===== src/rtl/multi_toggle_pkg.sv =====
// multi_toggle_pkg: mode encodings and channel period helper for multi_toggle_gen
package multi_toggle_pkg;
  localparam logic MODE_TOGGLE = 1'b0;
  localparam logic MODE_PULSE  = 1'b1;
  function automatic int calc_limit(input int shadow, input int speed_w, input int step);
    return ((1 << speed_w) - shadow) * step;
  endfunction
endpackage


===== src/rtl/toggle_channel.sv =====
// toggle_channel: one output channel counting base ticks up to a speed-derived limit
module toggle_channel
  import multi_toggle_pkg::*;
#(
  parameter int SPEED_W = 4,
  parameter int STEP    = 1
) (
  input  logic               clk,
  input  logic               rst,
  input  logic               sync,
  input  logic               tick,
  input  logic               en,
  input  logic               mode,
  input  logic [SPEED_W-1:0] speed,
  output logic               out,
  output logic               wrap
);
  localparam int CW = $clog2((2 ** SPEED_W) * STEP + 1);
  logic [CW-1:0] cnt_q, cnt_d, lim;
  logic [SPEED_W-1:0] shadow_q, shadow_d;
  logic out_q, out_d, wrap_q, wrap_d, en_q, run, term;
  always_comb begin
    lim      = CW'(calc_limit(int'(shadow_q), SPEED_W, STEP));
    // the cycle en rises only loads the shadow, so the first period is a full one
    run      = en & en_q & ~sync;
    term     = run & tick & (cnt_q == lim - 1'b1);
    cnt_d    = (~run | term) ? '0 : cnt_q + CW'(tick);
    shadow_d = (sync | term | (en & ~en_q)) ? speed : shadow_q;
    wrap_d   = term;
    out_d    = (sync | ~en) ? 1'b0 :
               (mode == MODE_PULSE) ? term :
               (mode == MODE_TOGGLE) ? out_q ^ term : 1'b0;
  end
  always_ff @(posedge clk) begin
    if (rst) begin
      cnt_q    <= '0;
      shadow_q <= '0;
      out_q    <= 1'b0;
      wrap_q   <= 1'b0;
      en_q     <= 1'b0;
    end else begin
      cnt_q    <= cnt_d;
      shadow_q <= shadow_d;
      out_q    <= out_d;
      wrap_q   <= wrap_d;
      en_q     <= en;
    end
  end
  assign out  = out_q;
  assign wrap = wrap_q;
endmodule


===== src/rtl/multi_toggle_gen.sv =====
// multi_toggle_gen: shared prescaler driving N_CH independent toggle/pulse channels
module multi_toggle_gen
  import multi_toggle_pkg::*;
#(
  parameter int N_CH     = 4,
  parameter int SPEED_W  = 4,
  parameter int PRESCALE = 50000,
  parameter int STEP     = 1
) (
  input  logic                    clk,
  input  logic                    rst,
  input  logic [N_CH-1:0]         en,
  input  logic [N_CH-1:0]         mode,
  input  logic [N_CH*SPEED_W-1:0] speed,
  input  logic                    sync,
  output logic [N_CH-1:0]         out,
  output logic [N_CH-1:0]         wrap
);
  localparam int PW = (PRESCALE > 1) ? $clog2(PRESCALE) : 1;
  logic [PW-1:0] pre_q, pre_d;
  logic tick;
  always_comb begin
    tick  = pre_q == PW'(PRESCALE - 1);
    pre_d = (sync | tick) ? '0 : pre_q + 1'b1;
  end
  always_ff @(posedge clk) begin
    if (rst) pre_q <= '0;
    else pre_q <= pre_d;
  end
  for (genvar g = 0; g < N_CH; g++) begin : g_ch
    toggle_channel #(.SPEED_W(SPEED_W), .STEP(STEP)) u_ch (
      .clk  (clk),
      .rst  (rst),
      .sync (sync),
      .tick (tick),
      .en   (en[g]),
      .mode (mode[g]),
      .speed(speed[g*SPEED_W +: SPEED_W]),
      .out  (out[g]),
      .wrap (wrap[g])
    );
  end
endmodule


===== config.mk =====
export PLATFORM = ihp-sg13g2
export DESIGN_NAME = multi_toggle_gen
export DESIGN_NICKNAME = d
export VERILOG_FILES = /design/src/rtl/multi_toggle_pkg.sv /design/src/rtl/toggle_channel.sv /design/src/rtl/multi_toggle_gen.sv
export SDC_FILE = /design/constraint.sdc
export NUM_CORES = 1
export LEC_CHECK = 0
export ABC_AREA = 0
export BUFFER_PORTS_ARGS = -buffer_cell sg13g2_buf_2
export CAP_MARGIN = 20
export CORE_UTILIZATION = 50
export DETAILED_ROUTE_END_ITERATION = 8
export HOLD_SLACK_MARGIN = 0.02
export PLACE_DENSITY = 0.7
export SYNTH_ARGS = -nofsm -noshare
export SYNTH_HDL_FRONTEND = slang
export SYNTH_HIERARCHICAL = 1
export SYNTH_SLANG_ARGS = --single-unit

===== constraint.sdc =====
create_clock -name clk -period 5.3 [get_ports clk]
set_clock_uncertainty 0.1 [all_clocks]
set_input_delay 0.265 -clock clk [delete_from_list [all_inputs] [get_ports clk]]
set_output_delay 0.265 -clock clk [all_outputs]
set_load 0.1 [all_outputs]

Yosys cells after proc, flatten, opt, wreduce, memory -nomap -nowiden
Cells that the tools add are included.

word-level totals
  flip-flop bits (word level) = 64

operators by class
  add/subtract/negate cells = 13
  equal/unequal tests = 5
  mux-type cells = 4
  bitwise gates (word level) = 54
  reduce and logical (&&, ||, !) cells = 9

operators by type and width
  cell                                                                 count
  5-bit by 1-bit adder with 5-bit output                               4
  1-bit bitwise AND                                                    20
  5-bit == test                                                        4
  5-bit by 1-bit subtractor with 5-bit output (second input constant)  4
  5-bit by 4-bit subtractor with 5-bit output (first input constant)   4
  2-bit OR reduction                                                   9
  1-bit bitwise OR                                                     17
  16-bit by 1-bit adder with 16-bit output (second input constant)     1
  16-bit == test (second input constant)                               1
  1-bit NOT                                                            13
  1-bit 2-to-1 mux                                                     4
  1-bit XOR                                                            4

Longest topological paths before layout
Gate-level depths: netlist (run 1).

  word-level depth = 6
  mapped depth = 8

Hierarchy
Netlist (run 1), hierarchy kept.

modules (own cells, without submodules)
  module            instances  cells each  area each (um^2)  sequential area each (um^2)
  toggle_channel    4          80          1277.2            587.9
  multi_toggle_gen  1          84          1560.4            783.8

Least setup slack after synthesis (run 1)
No wires, ideal clock.

  path kind = flip-flop to flip-flop
  start = register pre_q[4]
  end = register g_ch[0].u_ch.cnt_q[0]
  library setup time = 123 ps
  data arrival time = 2049 ps
  data required time = 5077 ps
  path slack = 3028 ps
  stages on the path, launching flop included = 9
  buffers on the path = 1
  clock period less this slack = 2272 ps
  cell sequence = dfrbpq_1 -> buf_4 -> nor4_2 -> nand4_1 -> nor3_1 -> nand3b_1 -> nor4_2 -> a21o_2 -> nor2_1

between the ends
  word-level cells in the longest chain between the ends = 5

ends and longest elaborated chain
  what                                                                            line                    text
  start: declaration                                                              multi_toggle_gen.sv:20  logic [PW-1:0] pre_q, pre_d;
  start signal: assignment                                                        multi_toggle_gen.sv:28  else pre_q <= pre_d;
  16-bit == test (*)                                                              multi_toggle_gen.sv:23  tick = pre_q == PW'(PRESCALE - 1);
  named net tick                                                                  multi_toggle_gen.sv:21  logic tick;
  branches (longest 4 deep; another with 5-bit by 1-bit adder with 5-bit output)  n/a
  end signal: assignment                                                          toggle_channel.sv:42    cnt_q <= cnt_d;
  end: declaration                                                                toggle_channel.sv:19    logic [CW-1:0] cnt_q, cnt_d, lim;

Mark *: on every way through the listed nets, which the timed path passes.
A chain may end at the register's enable or synchronous reset.

Worst setup path in the final report (run 1)
  start = register pre_q[5]
  end = register g_ch[2].u_ch.shadow_q[1]

between the ends
  word-level cells in the longest chain between the ends = 5

ends and longest elaborated chain
  what                             line                    text
  16-bit == test                   multi_toggle_gen.sv:23
  named net tick                   multi_toggle_gen.sv:21
  1-bit bitwise AND (2 in series)  toggle_channel.sv:26    term = run & tick & (cnt_q == lim - 1'b1);
  1-bit bitwise OR (2 in series)   toggle_channel.sv:28    shadow_d = (sync | term | (en & ~en_q)) ? speed : shadow_q;
  end signal: assignment           toggle_channel.sv:43    shadow_q <= shadow_d;
  end: declaration                 toggle_channel.sv:20    logic [SPEED_W-1:0] shadow_q, shadow_d;

The timed path passes the listed nets, and every way through them passes these cells.

==> summary.md, run 1 <==
| Metric | Value |
|---|---|
| DR iter-0 viols | 128 |
| Final Hold Viols | 0 |
| Clock latency on the worst-skew pair | 0.32 ns |
| Utilization after layout | 0.607 |
| DR WL/cell | 20.8 um |
| Slowest CP cell | nor3_1 |
| Internal power | 0.000920 W |
| DR vias/cell | 5.63 |
| Fin. max-slew vios | 0 |
| Metal2 Wirelength | 6240 um |
| Antenna cells | 0 |
| Max Cap Viol | 0 |
| Metal4 wire len | 191 um |
| WP depth | 9 |
| First-pass iteration count of the detailed router | 4 |
| Post-Synthesis Cells | 404 |
| CTS resizes | 0 |
| Sequential power share | 0.619 |
| FF-to-FF setup slack | 2.97 ns |
| WL Metal3 | 4580 um |
| Worst hold stages | 3 |
| Share of layout cells above drive strength 1 | 0.149 |
| Hold Path Origin | en[0] |
| Die height | 150 um |
| Worst-path clk slew | 0.03 ns |
| R2R Path End | g_ch[2].u_ch/shadow_q[1] |
| Initial Util | 0.511 |
| Critical path data arrival time | 2.43 ns |
| FF+latch count, synth | 64 |
| Area of the multi-input gates | 3270 um^2 |
| Tcrit/Tclk final | 0.439 |
| Register Area | 3140 um^2 |
| Combinational fraction of design power | 0.054 |
| DRC errors left | 0 |
| GR Overflow Total | 0 |
| YS warnings | 7 |
| Drt total wl | 11000 um |
| Max Buffers Root-to-Sink | 2 |
| Slew HR | 0.797 |
| Primary FF master, synth | dfrbpq_1 |
| Hold WC Path Type | primary input to flip-flop |
| Kind of critical path | flip-flop to flip-flop |
| Number of global-route vias before repair | 3047 |
| Yosys cell types | 33 |
| Chip width | 150 um |
| Fin nets | 560 |
| Buf/Inv on CP | 2 |
| Fmax | 0.430 GHz |
| RD Place Congestion | 0.480 |
| Kind of cell adding the most delay to the critical path | simple AND/OR/NAND/NOR gates |
| Die area | 22600 um^2 |
| Htree depth | 4 |
| # rows | 30 |
| Worst Setup End Kind | flip-flop |
| Crit Path Max Fanout | 8 |
| Critical Path Source | pre_q[5] |
| Area Overhead vs Synth | 18.9% |
| Port bufs | 34 |
| RR Startpoint | pre_q[5] |
| Core Area | 13100 um^2 |
| Worst path max stage delay | 0.44 ns |
| Setup TNS | 0 ns |
| Post-layout min period | 2.33 ns |
| Via Count | 2990 |
| Root Buffer | buf_4 |
| Ports | 35 |
| Clock power share | 0.326 |
| DPL Wire Length | 8390 um |
| Fillers | 692 |
| Final setup vio count | 0 |
| TritonCTS Buffers | 17 |
| Routed Antenna Nets | 0 |
| Highest Signal Layer | Metal5 |
| Largest net degree at the start of global routing | 17 |
| CP cell instances | nor4_2 -> nand4_1 -> nor3_1 -> buf_1 -> nand3b_1 -> nor4_2 -> buf_1 -> nand3_1 -> nand3_1 |
| Max VDD drop | 0.00241 V |
| Worst endpoint required time | 5.40 ns |
| Register area share after synthesis | 0.470 |
| Run status | finished, violations left |
| Antenna violations before repair | 0 |
| CP endpoint | g_ch[2].u_ch/shadow_q[1] |
| Pwr per Cell Area | 137 nW/um^2 |
| Slew at the pin closest to its max-slew limit | 0.509 ns |
| Failing checks | fanout limit |
| CTS tree | done |
| Switching Fraction | 0.154 |
| Mean Syn Cell Area | 16.5 um^2 |
| Clk sinks | 64 |
| Mapped cell area | 6670 um^2 |
| RSZ-0062 raised after global routing | no |
| GRT Total Usage | 0.0692 |
| Crit start category | flip-flop |
| First-pass GRT wire length | 18100 um |
| Lkg Pwr | 357 nW |
| Worst r2r path cells | 9 |
| Max-fanout violation count | 1 |
| TAP cells | 0 |
| P_sw | 0.000167 W |
metrics by stage:
stage                     total power, W  hold WS [ns]  instances  setup WS (ns)  area [um^2]
after floorplan                 0.000717         0.190        463           3.03         7100
after global placement          0.000733         0.209        509           3.17         7450
after detailed placement        0.000735         0.211        509           2.97         7450
after CTS                        0.00110        0.0317        531           2.95         7930
after global routing             0.00113        0.0256        531           2.73         7930
final                            0.00109        0.0486        531           2.97         7930
layout make-up:
type	count	area share
Multi-Input combinational cell	302	0.412
Sequential cell	64	0.396
Timing Repair Buffer	58	0.0666
Tie cell	64	0.0586
Clock buffer	17	0.0494
Inverter	26	0.0179
worst min path at each step:
stage                                        to  slack [ns]
after floorplan                       pre_q[15]        0.19
after global placement    g_ch[3].u_ch/cnt_q[4]        0.21
after detailed placement  g_ch[0].u_ch/cnt_q[4]        0.21
after CTS                     g_ch[0].u_ch/wrap        0.03
after global routing          g_ch[0].u_ch/wrap        0.03
final                         g_ch[0].u_ch/wrap        0.05
what timing repair did:
action                    in CTS  in global routing
hold endpoints to repair       5                  0
setup buffers                  0                  0
hold buffers                   5                  0
cell families (layout without fill, tap and decap cells):
| kind of cell | after synthesis | in the layout | share of synthesized area |
|---|---|---|---|
| XOR/XNOR | 49 | 49 | 0.107 |
| buffers and inverters | 33 | 101 | 0.0348 |
| multiplexers | 4 | 4 | 0.0109 |
| AND/OR/NAND/NOR | 224 | 224 | 0.331 |
| AO/OA/AOI/OAI | 25 | 25 | 0.0415 |
| flip-flops | 64 | 64 | 0.470 |
| other | 5 | 64 | 0.00544 |
cell usage in the layout, fill, tap and decap left out, types with 5 or more instances in the layout:
| master | netlist | routed |
|---|---|---|
| dfrbpq_1 | 64 | 64 |
| tiehi | 5 | 64 |
| nand3_1 | 45 | 45 |
| buf_2 | 0 | 34 |
| nor2b_1 | 32 | 32 |
| nor2_1 | 29 | 29 |
| xnor2_1 | 28 | 28 |
| inv_1 | 26 | 26 |
| nor4_1 | 22 | 22 |
| xor2_1 | 21 | 21 |
| buf_1 | 4 | 19 |
| buf_8 | 2 | 16 |
| nand2b_1 | 16 | 16 |
| a22oi_1 | 16 | 16 |
| nand4_1 | 12 | 12 |
| nand2_1 | 11 | 11 |
| nor2_2 | 9 | 9 |
| nor3_1 | 6 | 6 |
| and3_1 | 6 | 6 |
| nor4_2 | 5 | 5 |
| and2_1 | 5 | 5 |
| or3_1 | 5 | 5 |
| or2_1 | 5 | 5 |
| dlygate4sd3_1 | 0 | 5 |
power groups by stage:
| stage | Sequential [W] | Clock, W | Combinational, W |
|---|---|---|---|
| floorplan | 0.000678 | 0 | 0.0000387 |
| global placement | 0.000679 | 0 | 0.0000532 |
| detailed placement | 0.000680 | 0 | 0.0000553 |
| CTS | 0.000673 | 0.000365 | 0.0000580 |
| global route | 0.000674 | 0.000387 | 0.0000659 |
| finish | 0.000673 | 0.000355 | 0.0000590 |
flip-flops by register name, indices dropped and copies added, names as in the netlist:
name                cells
g_ch.u_ch/cnt_q        20
g_ch.u_ch/en_q          4
g_ch.u_ch/out           4
g_ch.u_ch/shadow_q     16
g_ch.u_ch/wrap          4
pre_q                  16
routing by layer:
layer   GRT usage  up-vias
Metal1          -     1634
Metal2      0.178     1310
Metal3      0.107       43
Metal4          0        3
Metal5          0        -
cells in the mapped netlist (3+ instances only):
| cell type | instances | area share |
|---|---|---|
| nand3_1 | 45 | 0.061 |
| nand2b_2 | 4 | 0.0087 |
| nor4_1 | 22 | 0.036 |
| or2_1 | 5 | 0.0068 |
| nand2b_1 | 16 | 0.022 |
| xnor2_1 | 28 | 0.061 |
| a22oi_1 | 16 | 0.026 |
| nor2_2 | 9 | 0.015 |
| nand4_1 | 12 | 0.020 |
| dfrbpq_1 | 64 | 0.47 |
| nor4_2 | 5 | 0.016 |
| nor2_1 | 29 | 0.032 |
| nor3_1 | 6 | 0.0082 |
| nor2b_1 | 32 | 0.044 |
| nand2_1 | 11 | 0.012 |
| nand2_2 | 4 | 0.0065 |
| and3_1 | 6 | 0.011 |
| inv_1 | 26 | 0.021 |
| o21ai_1 | 3 | 0.0041 |
| and2_1 | 5 | 0.0068 |
| xor2_1 | 21 | 0.046 |
| buf_1 | 4 | 0.0044 |
| mux2_1 | 4 | 0.011 |
| tiehi | 5 | 0.0054 |
| nand3b_1 | 4 | 0.0076 |
| or3_1 | 5 | 0.0095 |
| a21o_2 | 4 | 0.0087 |
tightest hold or removal path: cells and delay by family:
| family | cells | cell delay, ns |
|---|---|---|
| buf+inv | 1 | 0.08 |
| simple gates | 2 | 0.10 |
(Power assumes the default switching activity.)
==> run 2: changes to the inputs <==
Clock period 5.3 ns to 2.3 ns, I/O delays scaled along.
==> summary.md, run 2 (synthesized netlist as in run 1, its figures left out) <==
| Metric | Value |
|---|---|
| Slew at the pin closest to its max-slew limit | 0.367 ns |
| Max Cap Viol | 0 |
| Slowest CP cell | nor3_2 |
| Kind of critical path | flip-flop to flip-flop |
| # rows | 30 |
| Root Buffer | buf_4 |
| Worst-path clk slew | 0.03 ns |
| Worst Setup End Kind | flip-flop |
| Core Area | 13100 um^2 |
| DPL Wire Length | 8200 um |
| Die area | 22600 um^2 |
| Commonest non-fill, non-tap cells in the layout | dfrbpq_1, tiehi, nand3_1 |
| Max VDD drop | 0.00354 V |
| Pwr Total | 0.00253 W |
| Worst endpoint required time | 2.40 ns |
| Largest net degree at the start of global routing | 17 |
| Port bufs | 34 |
| Drt total wl | 11000 um |
| Kind of cell adding the most delay to the critical path | simple AND/OR/NAND/NOR gates |
| Pwr per Cell Area | 304 nW/um^2 |
| Run status | finished, violations left |
| Setup WS pre-CTS | 0.135 ns |
| RSZ-0062 raised after global routing | no |
| DR iter-0 viols | 212 |
| First-pass iteration count of the detailed router | 4 |
| Setup TNS | 0 ns |
| Fillers | 690 |
| Number of global-route vias before repair | 3172 |
| First-pass GRT wire length | 18300 um |
| Hold WC Path Type | primary input to flip-flop |
| Htree depth | 4 |
| Max Buffers Root-to-Sink | 2 |
| Post-layout min period | 2.00 ns |
| Area Overhead vs Synth | 24.5% |
| GRT Total Usage | 0.0707 |
| GR Overflow Total | 0 |
| Ports | 35 |
| Routed Antenna Nets | 0 |
| Setup bufs post-CTS | 0 |
| Fmax | 0.501 GHz |
| Die height | 150 um |
| CP cell instances | nor4_2 -> nand4_1 -> nor3_2 -> buf_1 -> nand3b_1 -> nor4_2 -> buf_1 -> nand2b_1 -> nand3_1 |
| Final setup vio count | 0 |
| Clock latency on the worst-skew pair | 0.33 ns |
| TritonCTS Buffers | 17 |
| Fin. max-slew vios | 0 |
| Failing checks | fanout limit |
| Via Count | 3031 |
| Max reg flops | 20 |
| RD Place Congestion | 0.490 |
| Biggest register | g_ch.u_ch/cnt_q |
| Lkg Pwr | 339 nW |
| Crit start category | flip-flop |
| Final Hold Viols | 0 |
| DR WL/cell | 19.7 um |
| DR vias/cell | 5.45 |
| Max-fanout violation count | 1 |
| Top Registers | g_ch.u_ch/cnt_q: 20 flops, g_ch.u_ch/shadow_q: 16 flops, pre_q: 16 flops |
| Slew HR | 0.854 |
| Worst setup margin | 0.304 ns |
| Worst r2r path cells | 9 |
| Antenna cells | 0 |
| Worst path max stage delay | 0.28 ns |
| TAP cells | 0 |
| Critical path data arrival time | 2.10 ns |
| Chip width | 150 um |
| Initial Util | 0.511 |
| Share of layout cells above drive strength 1 | 0.144 |
| Buf/Inv on CP | 2 |
| Tcrit/Tclk final | 0.868 |
| Antenna violations before repair | 0 |
| Crit Path Max Fanout | 8 |
| Worst hold stages | 4 |
| Clk sinks | 64 |
| DRC errors left | 0 |
| WP depth | 9 |
| Fin nets | 585 |
| CTS tree | done |
-- run 2: changes by cell type in the layout (fill, tap and decap cells not counted) --
| cell | delta |
|---|---|
| buf_1 | +4 |
| nor3_1 | -1 |
| nor3_2 | +1 |
| dlygate4sd3_1 | +21 |
-- run 2: final timing paths --
kind / startpoint / end / slack [ns]
worst max-delay path: pre_q[5] / g_ch[2].u_ch/shadow_q[1] / 0.30
worst min-delay path: mode[1] / g_ch[1].u_ch/out / 0.04
worst max register to register: pre_q[5] / g_ch[2].u_ch/shadow_q[1] / 0.30
worst min register to register: g_ch[0].u_ch/cnt_q[4] / g_ch[0].u_ch/cnt_q[4] / 0.22
-- run 2: where the power goes --
part / total, W / switching [W] / internal, W
combinational: 0.000157 / 0.0000793 / 0.0000780
sequential: 0.00155 / 0.0000128 / 0.00154
clock: 0.000820 / 0.000296 / 0.000523
-- run 2: tightest hold or removal path, stage by stage --
cell and delay, ns:
buf_2 0.05, nor2b_1 0.05, and3_1 0.09, mux2_1 0.12
-- run 2: stage by stage --
| stage | hold WS [ns] | instance area (um^2) | cells | utilization |
|---|---|---|---|---|
| after CTS | 0.0397 | 8300 | 556 | 0.635 |
| after detailed placement | 0.196 | 7480 | 513 | 0.573 |
| after floorplan | 0.105 | 7100 | 463 | - |
| final | 0.0385 | 8310 | 556 | 0.636 |
| after global routing | 0.0311 | 8310 | 556 | 0.636 |
| after global placement | 0.192 | 7480 | 513 | 0.573 |
-- run 2: final cells by class --
type	instances	area [um^2]	area share
Sequential cell	64	3140	0.377
Timing Repair Buffer	83	900	0.108
Multi-Input combinational cell	302	3270	0.394
Inverter	26	142	0.0170
Tie cell	64	464	0.0559
Clock buffer	17	392	0.0472
-- run 2: routing by layer --
layer / wire [um] / track usage / part of all wire
Metal3: 4470 / 0.107 / 0.41
Metal5: 0 / 0 / 0
Metal2: 6230 / 0.183 / 0.57
Metal4: 258 / 0.00102 / 0.024
-- run 2: what timing repair did --
action,4_1_cts,5_1_grt
hold endpoints to repair,28,0
gates resized for setup,0,1
endpoints found under the setup margin,0,5
hold buffers,26,0
==> run 3: changes to the inputs <==
Settings changed: PLACE_DENSITY 0.7 to default, PLACE_DENSITY_LB_ADDON from default to 0.05.
Clock period 2.3 ns to 1.9 ns, I/O delays scaled along.
==> summary.md, run 3 (synthesized netlist as in run 1, its figures left out) <==
| Metric | Value |
|---|---|
| Run status | finished, violations left |
| Failing checks | fanout limit |
| Root Buffer | buf_4 |
| Share of layout cells above drive strength 1 | 0.153 |
| Final setup vio count | 0 |
| DRC errors left | 0 |
| Setup TNS | 0 ns |
| GR Overflow Total | 0 |
| Slew at the pin closest to its max-slew limit | 0.241 ns |
| Antenna violations before repair | 0 |
| TritonCTS Buffers | 17 |
| Via Count | 3136 |
| Number of global-route vias before repair | 3173 |
| Biggest register | g_ch.u_ch/cnt_q |
| Lkg Pwr | 328 nW |
| RD Place Congestion | 0.475 |
| GRT Total Usage | 0.0701 |
| Pwr Total | 0.00319 W |
| Register Area | 3140 um^2 |
| Max-fanout violation count | 1 |
| Die area | 22600 um^2 |
| Fillers | 674 |
| Initial Util | 0.511 |
| CTS tree | done |
| Max reg flops | 20 |
| Commonest non-fill, non-tap cell in the layout | tiehi |
| Critical Path Source | pre_q[5] |
| Worst hold stages | 3 |
| DR WL/cell | 19.1 um |
| Kind of critical path | flip-flop to flip-flop |
| Clk sinks | 64 |
| R2R Path End | g_ch[0].u_ch/shadow_q[2] |
| First-pass GRT wire length | 18200 um |
| DR iter-0 viols | 214 |
| Fmax | 0.579 GHz |
| Core Area | 13100 um^2 |
| Routed Antenna Nets | 0 |
| Hold EP | g_ch[2].u_ch/en_q |
| Fin. max-slew vios | 0 |
| Worst r2r path cells | 9 |
| Top Registers | g_ch.u_ch/cnt_q: 20 flops, g_ch.u_ch/shadow_q: 16 flops, pre_q: 16 flops |
| Clock latency on the worst-skew pair | 0.33 ns |
| Max Buffers Root-to-Sink | 2 |
| Worst endpoint required time | 2.01 ns |
| Htree depth | 4 |
| Critical path data arrival time | 1.83 ns |
| Max VDD drop | 0.00617 V |
| FF-to-FF setup slack | 0.17 ns |
| Fin nets | 591 |
| Antenna cells | 0 |
| TAP cells | 0 |
| Hold Path Origin | en[2] |
| Drt total wl | 11000 um |
| Area of the multi-input gates | 3270 um^2 |
| DPL Wire Length | 8190 um |
| RR Startpoint | pre_q[5] |
| # rows | 30 |
| DR vias/cell | 5.44 |
| Die height | 150 um |
| Commonest non-fill, non-tap cells in the layout | tiehi, dfrbpq_1, nand3_1 |
| Worst Setup End Kind | flip-flop |
| Area Overhead vs Synth | 27.3% |
| Chip width | 150 um |
| Max Cap Viol | 0 |
| Tcrit/Tclk final | 0.908 |
| Pwr per Cell Area | 375 nW/um^2 |
| Crit start category | flip-flop |
| Largest net degree at the start of global routing | 17 |
| First-pass iteration count of the detailed router | 4 |
| Port bufs | 34 |
| Slew HR | 0.904 |
| Crit Path Max Fanout | 8 |
| Worst-path clk slew | 0.03 ns |
| Ports | 35 |
| Post-layout min period | 1.73 ns |
| RSZ-0062 raised after global routing | no |
| Hold WC Path Type | primary input to flip-flop |
| Final Hold Viols | 0 |
-- run 3: cell types whose count changed in the layout (fill, tap and decap cells not counted), sizes merged --
cell	previous run	this run
dlygate4sd3	26	27
buf	74	94
-- run 3: where the power goes --
part	internal [W]	switching (W)
clock	0.000722	0.000394
sequential	0.00186	0.0000165
combinational	0.0000965	0.0000951
total	0.00268	0.000506
-- run 3: routing by layer --
metal	up-vias	global-route usage	wire length (um)
Metal2	1358	0.172	5990
Metal1	1715	-	-
Metal4	0	0.00367	385
Metal5	-	0	0
Metal3	63	0.112	4620
-- run 3: layout make-up --
| class | count | area share |
|---|---|---|
| inverters | 26 | 0.0167 |
| multi-input cells | 302 | 0.386 |
| tie cells | 64 | 0.0547 |
| clock buffers | 32 | 0.0590 |
| flip-flops and latches | 64 | 0.370 |
| repair buffers | 89 | 0.114 |
-- run 3: how the worst max path moves through the flow --
| stage | end | cells after the start |
|---|---|---|
| after floorplan | g_ch[0].u_ch/cnt_q[0] | 7 |
| after global placement | g_ch[2].u_ch/shadow_q[2] | 9 |
| after detailed placement | g_ch[0].u_ch/shadow_q[0] | 9 |
| after CTS | g_ch[0].u_ch/shadow_q[2] | 9 |
| after global routing | g_ch[3].u_ch/shadow_q[2] | 9 |
| final | g_ch[0].u_ch/shadow_q[2] | 9 |
-- run 3: timing repair --
| action | 4_1_cts | 5_1_grt |
|---|---|---|
| setup endpoints to repair | 0 | 14 |
| gates resized for setup | 0 | 5 |
| setup buffers | 0 | 1 |
| hold buffers | 27 | 0 |
| endpoints found under the hold margin | 29 | 0 |
-- run 3: critical path, stage by stage, from the launching register on --
cell and delay (ns):
dfrbpq_2 0.22, nor4_2 0.15, nand4_1 0.18, nor3_2 0.12
buf_4 0.14, nand3b_1 0.14, nor4_2 0.23, buf_2 0.17
nand2b_1 0.09, nand3_1 0.06
-- run 3: stage by stage --
stage | hold slack (ns) | util | std cells | cell area [um^2] | setup slack [ns]
4_1_cts | 0.197 | 0.648 | 576 | 8470 | 0.129
6_report | 0.216 | 0.650 | 577 | 8490 | 0.174
3_5_place_dp | 0.176 | 0.576 | 517 | 7530 | 0.148
5_1_grt | 0.192 | 0.650 | 577 | 8490 | 0.0114
2_1_floorplan | 0.0851 | - | 463 | 7120 | 0.00260
3_3_place_gp | 0.173 | 0.576 | 517 | 7530 | 0.181
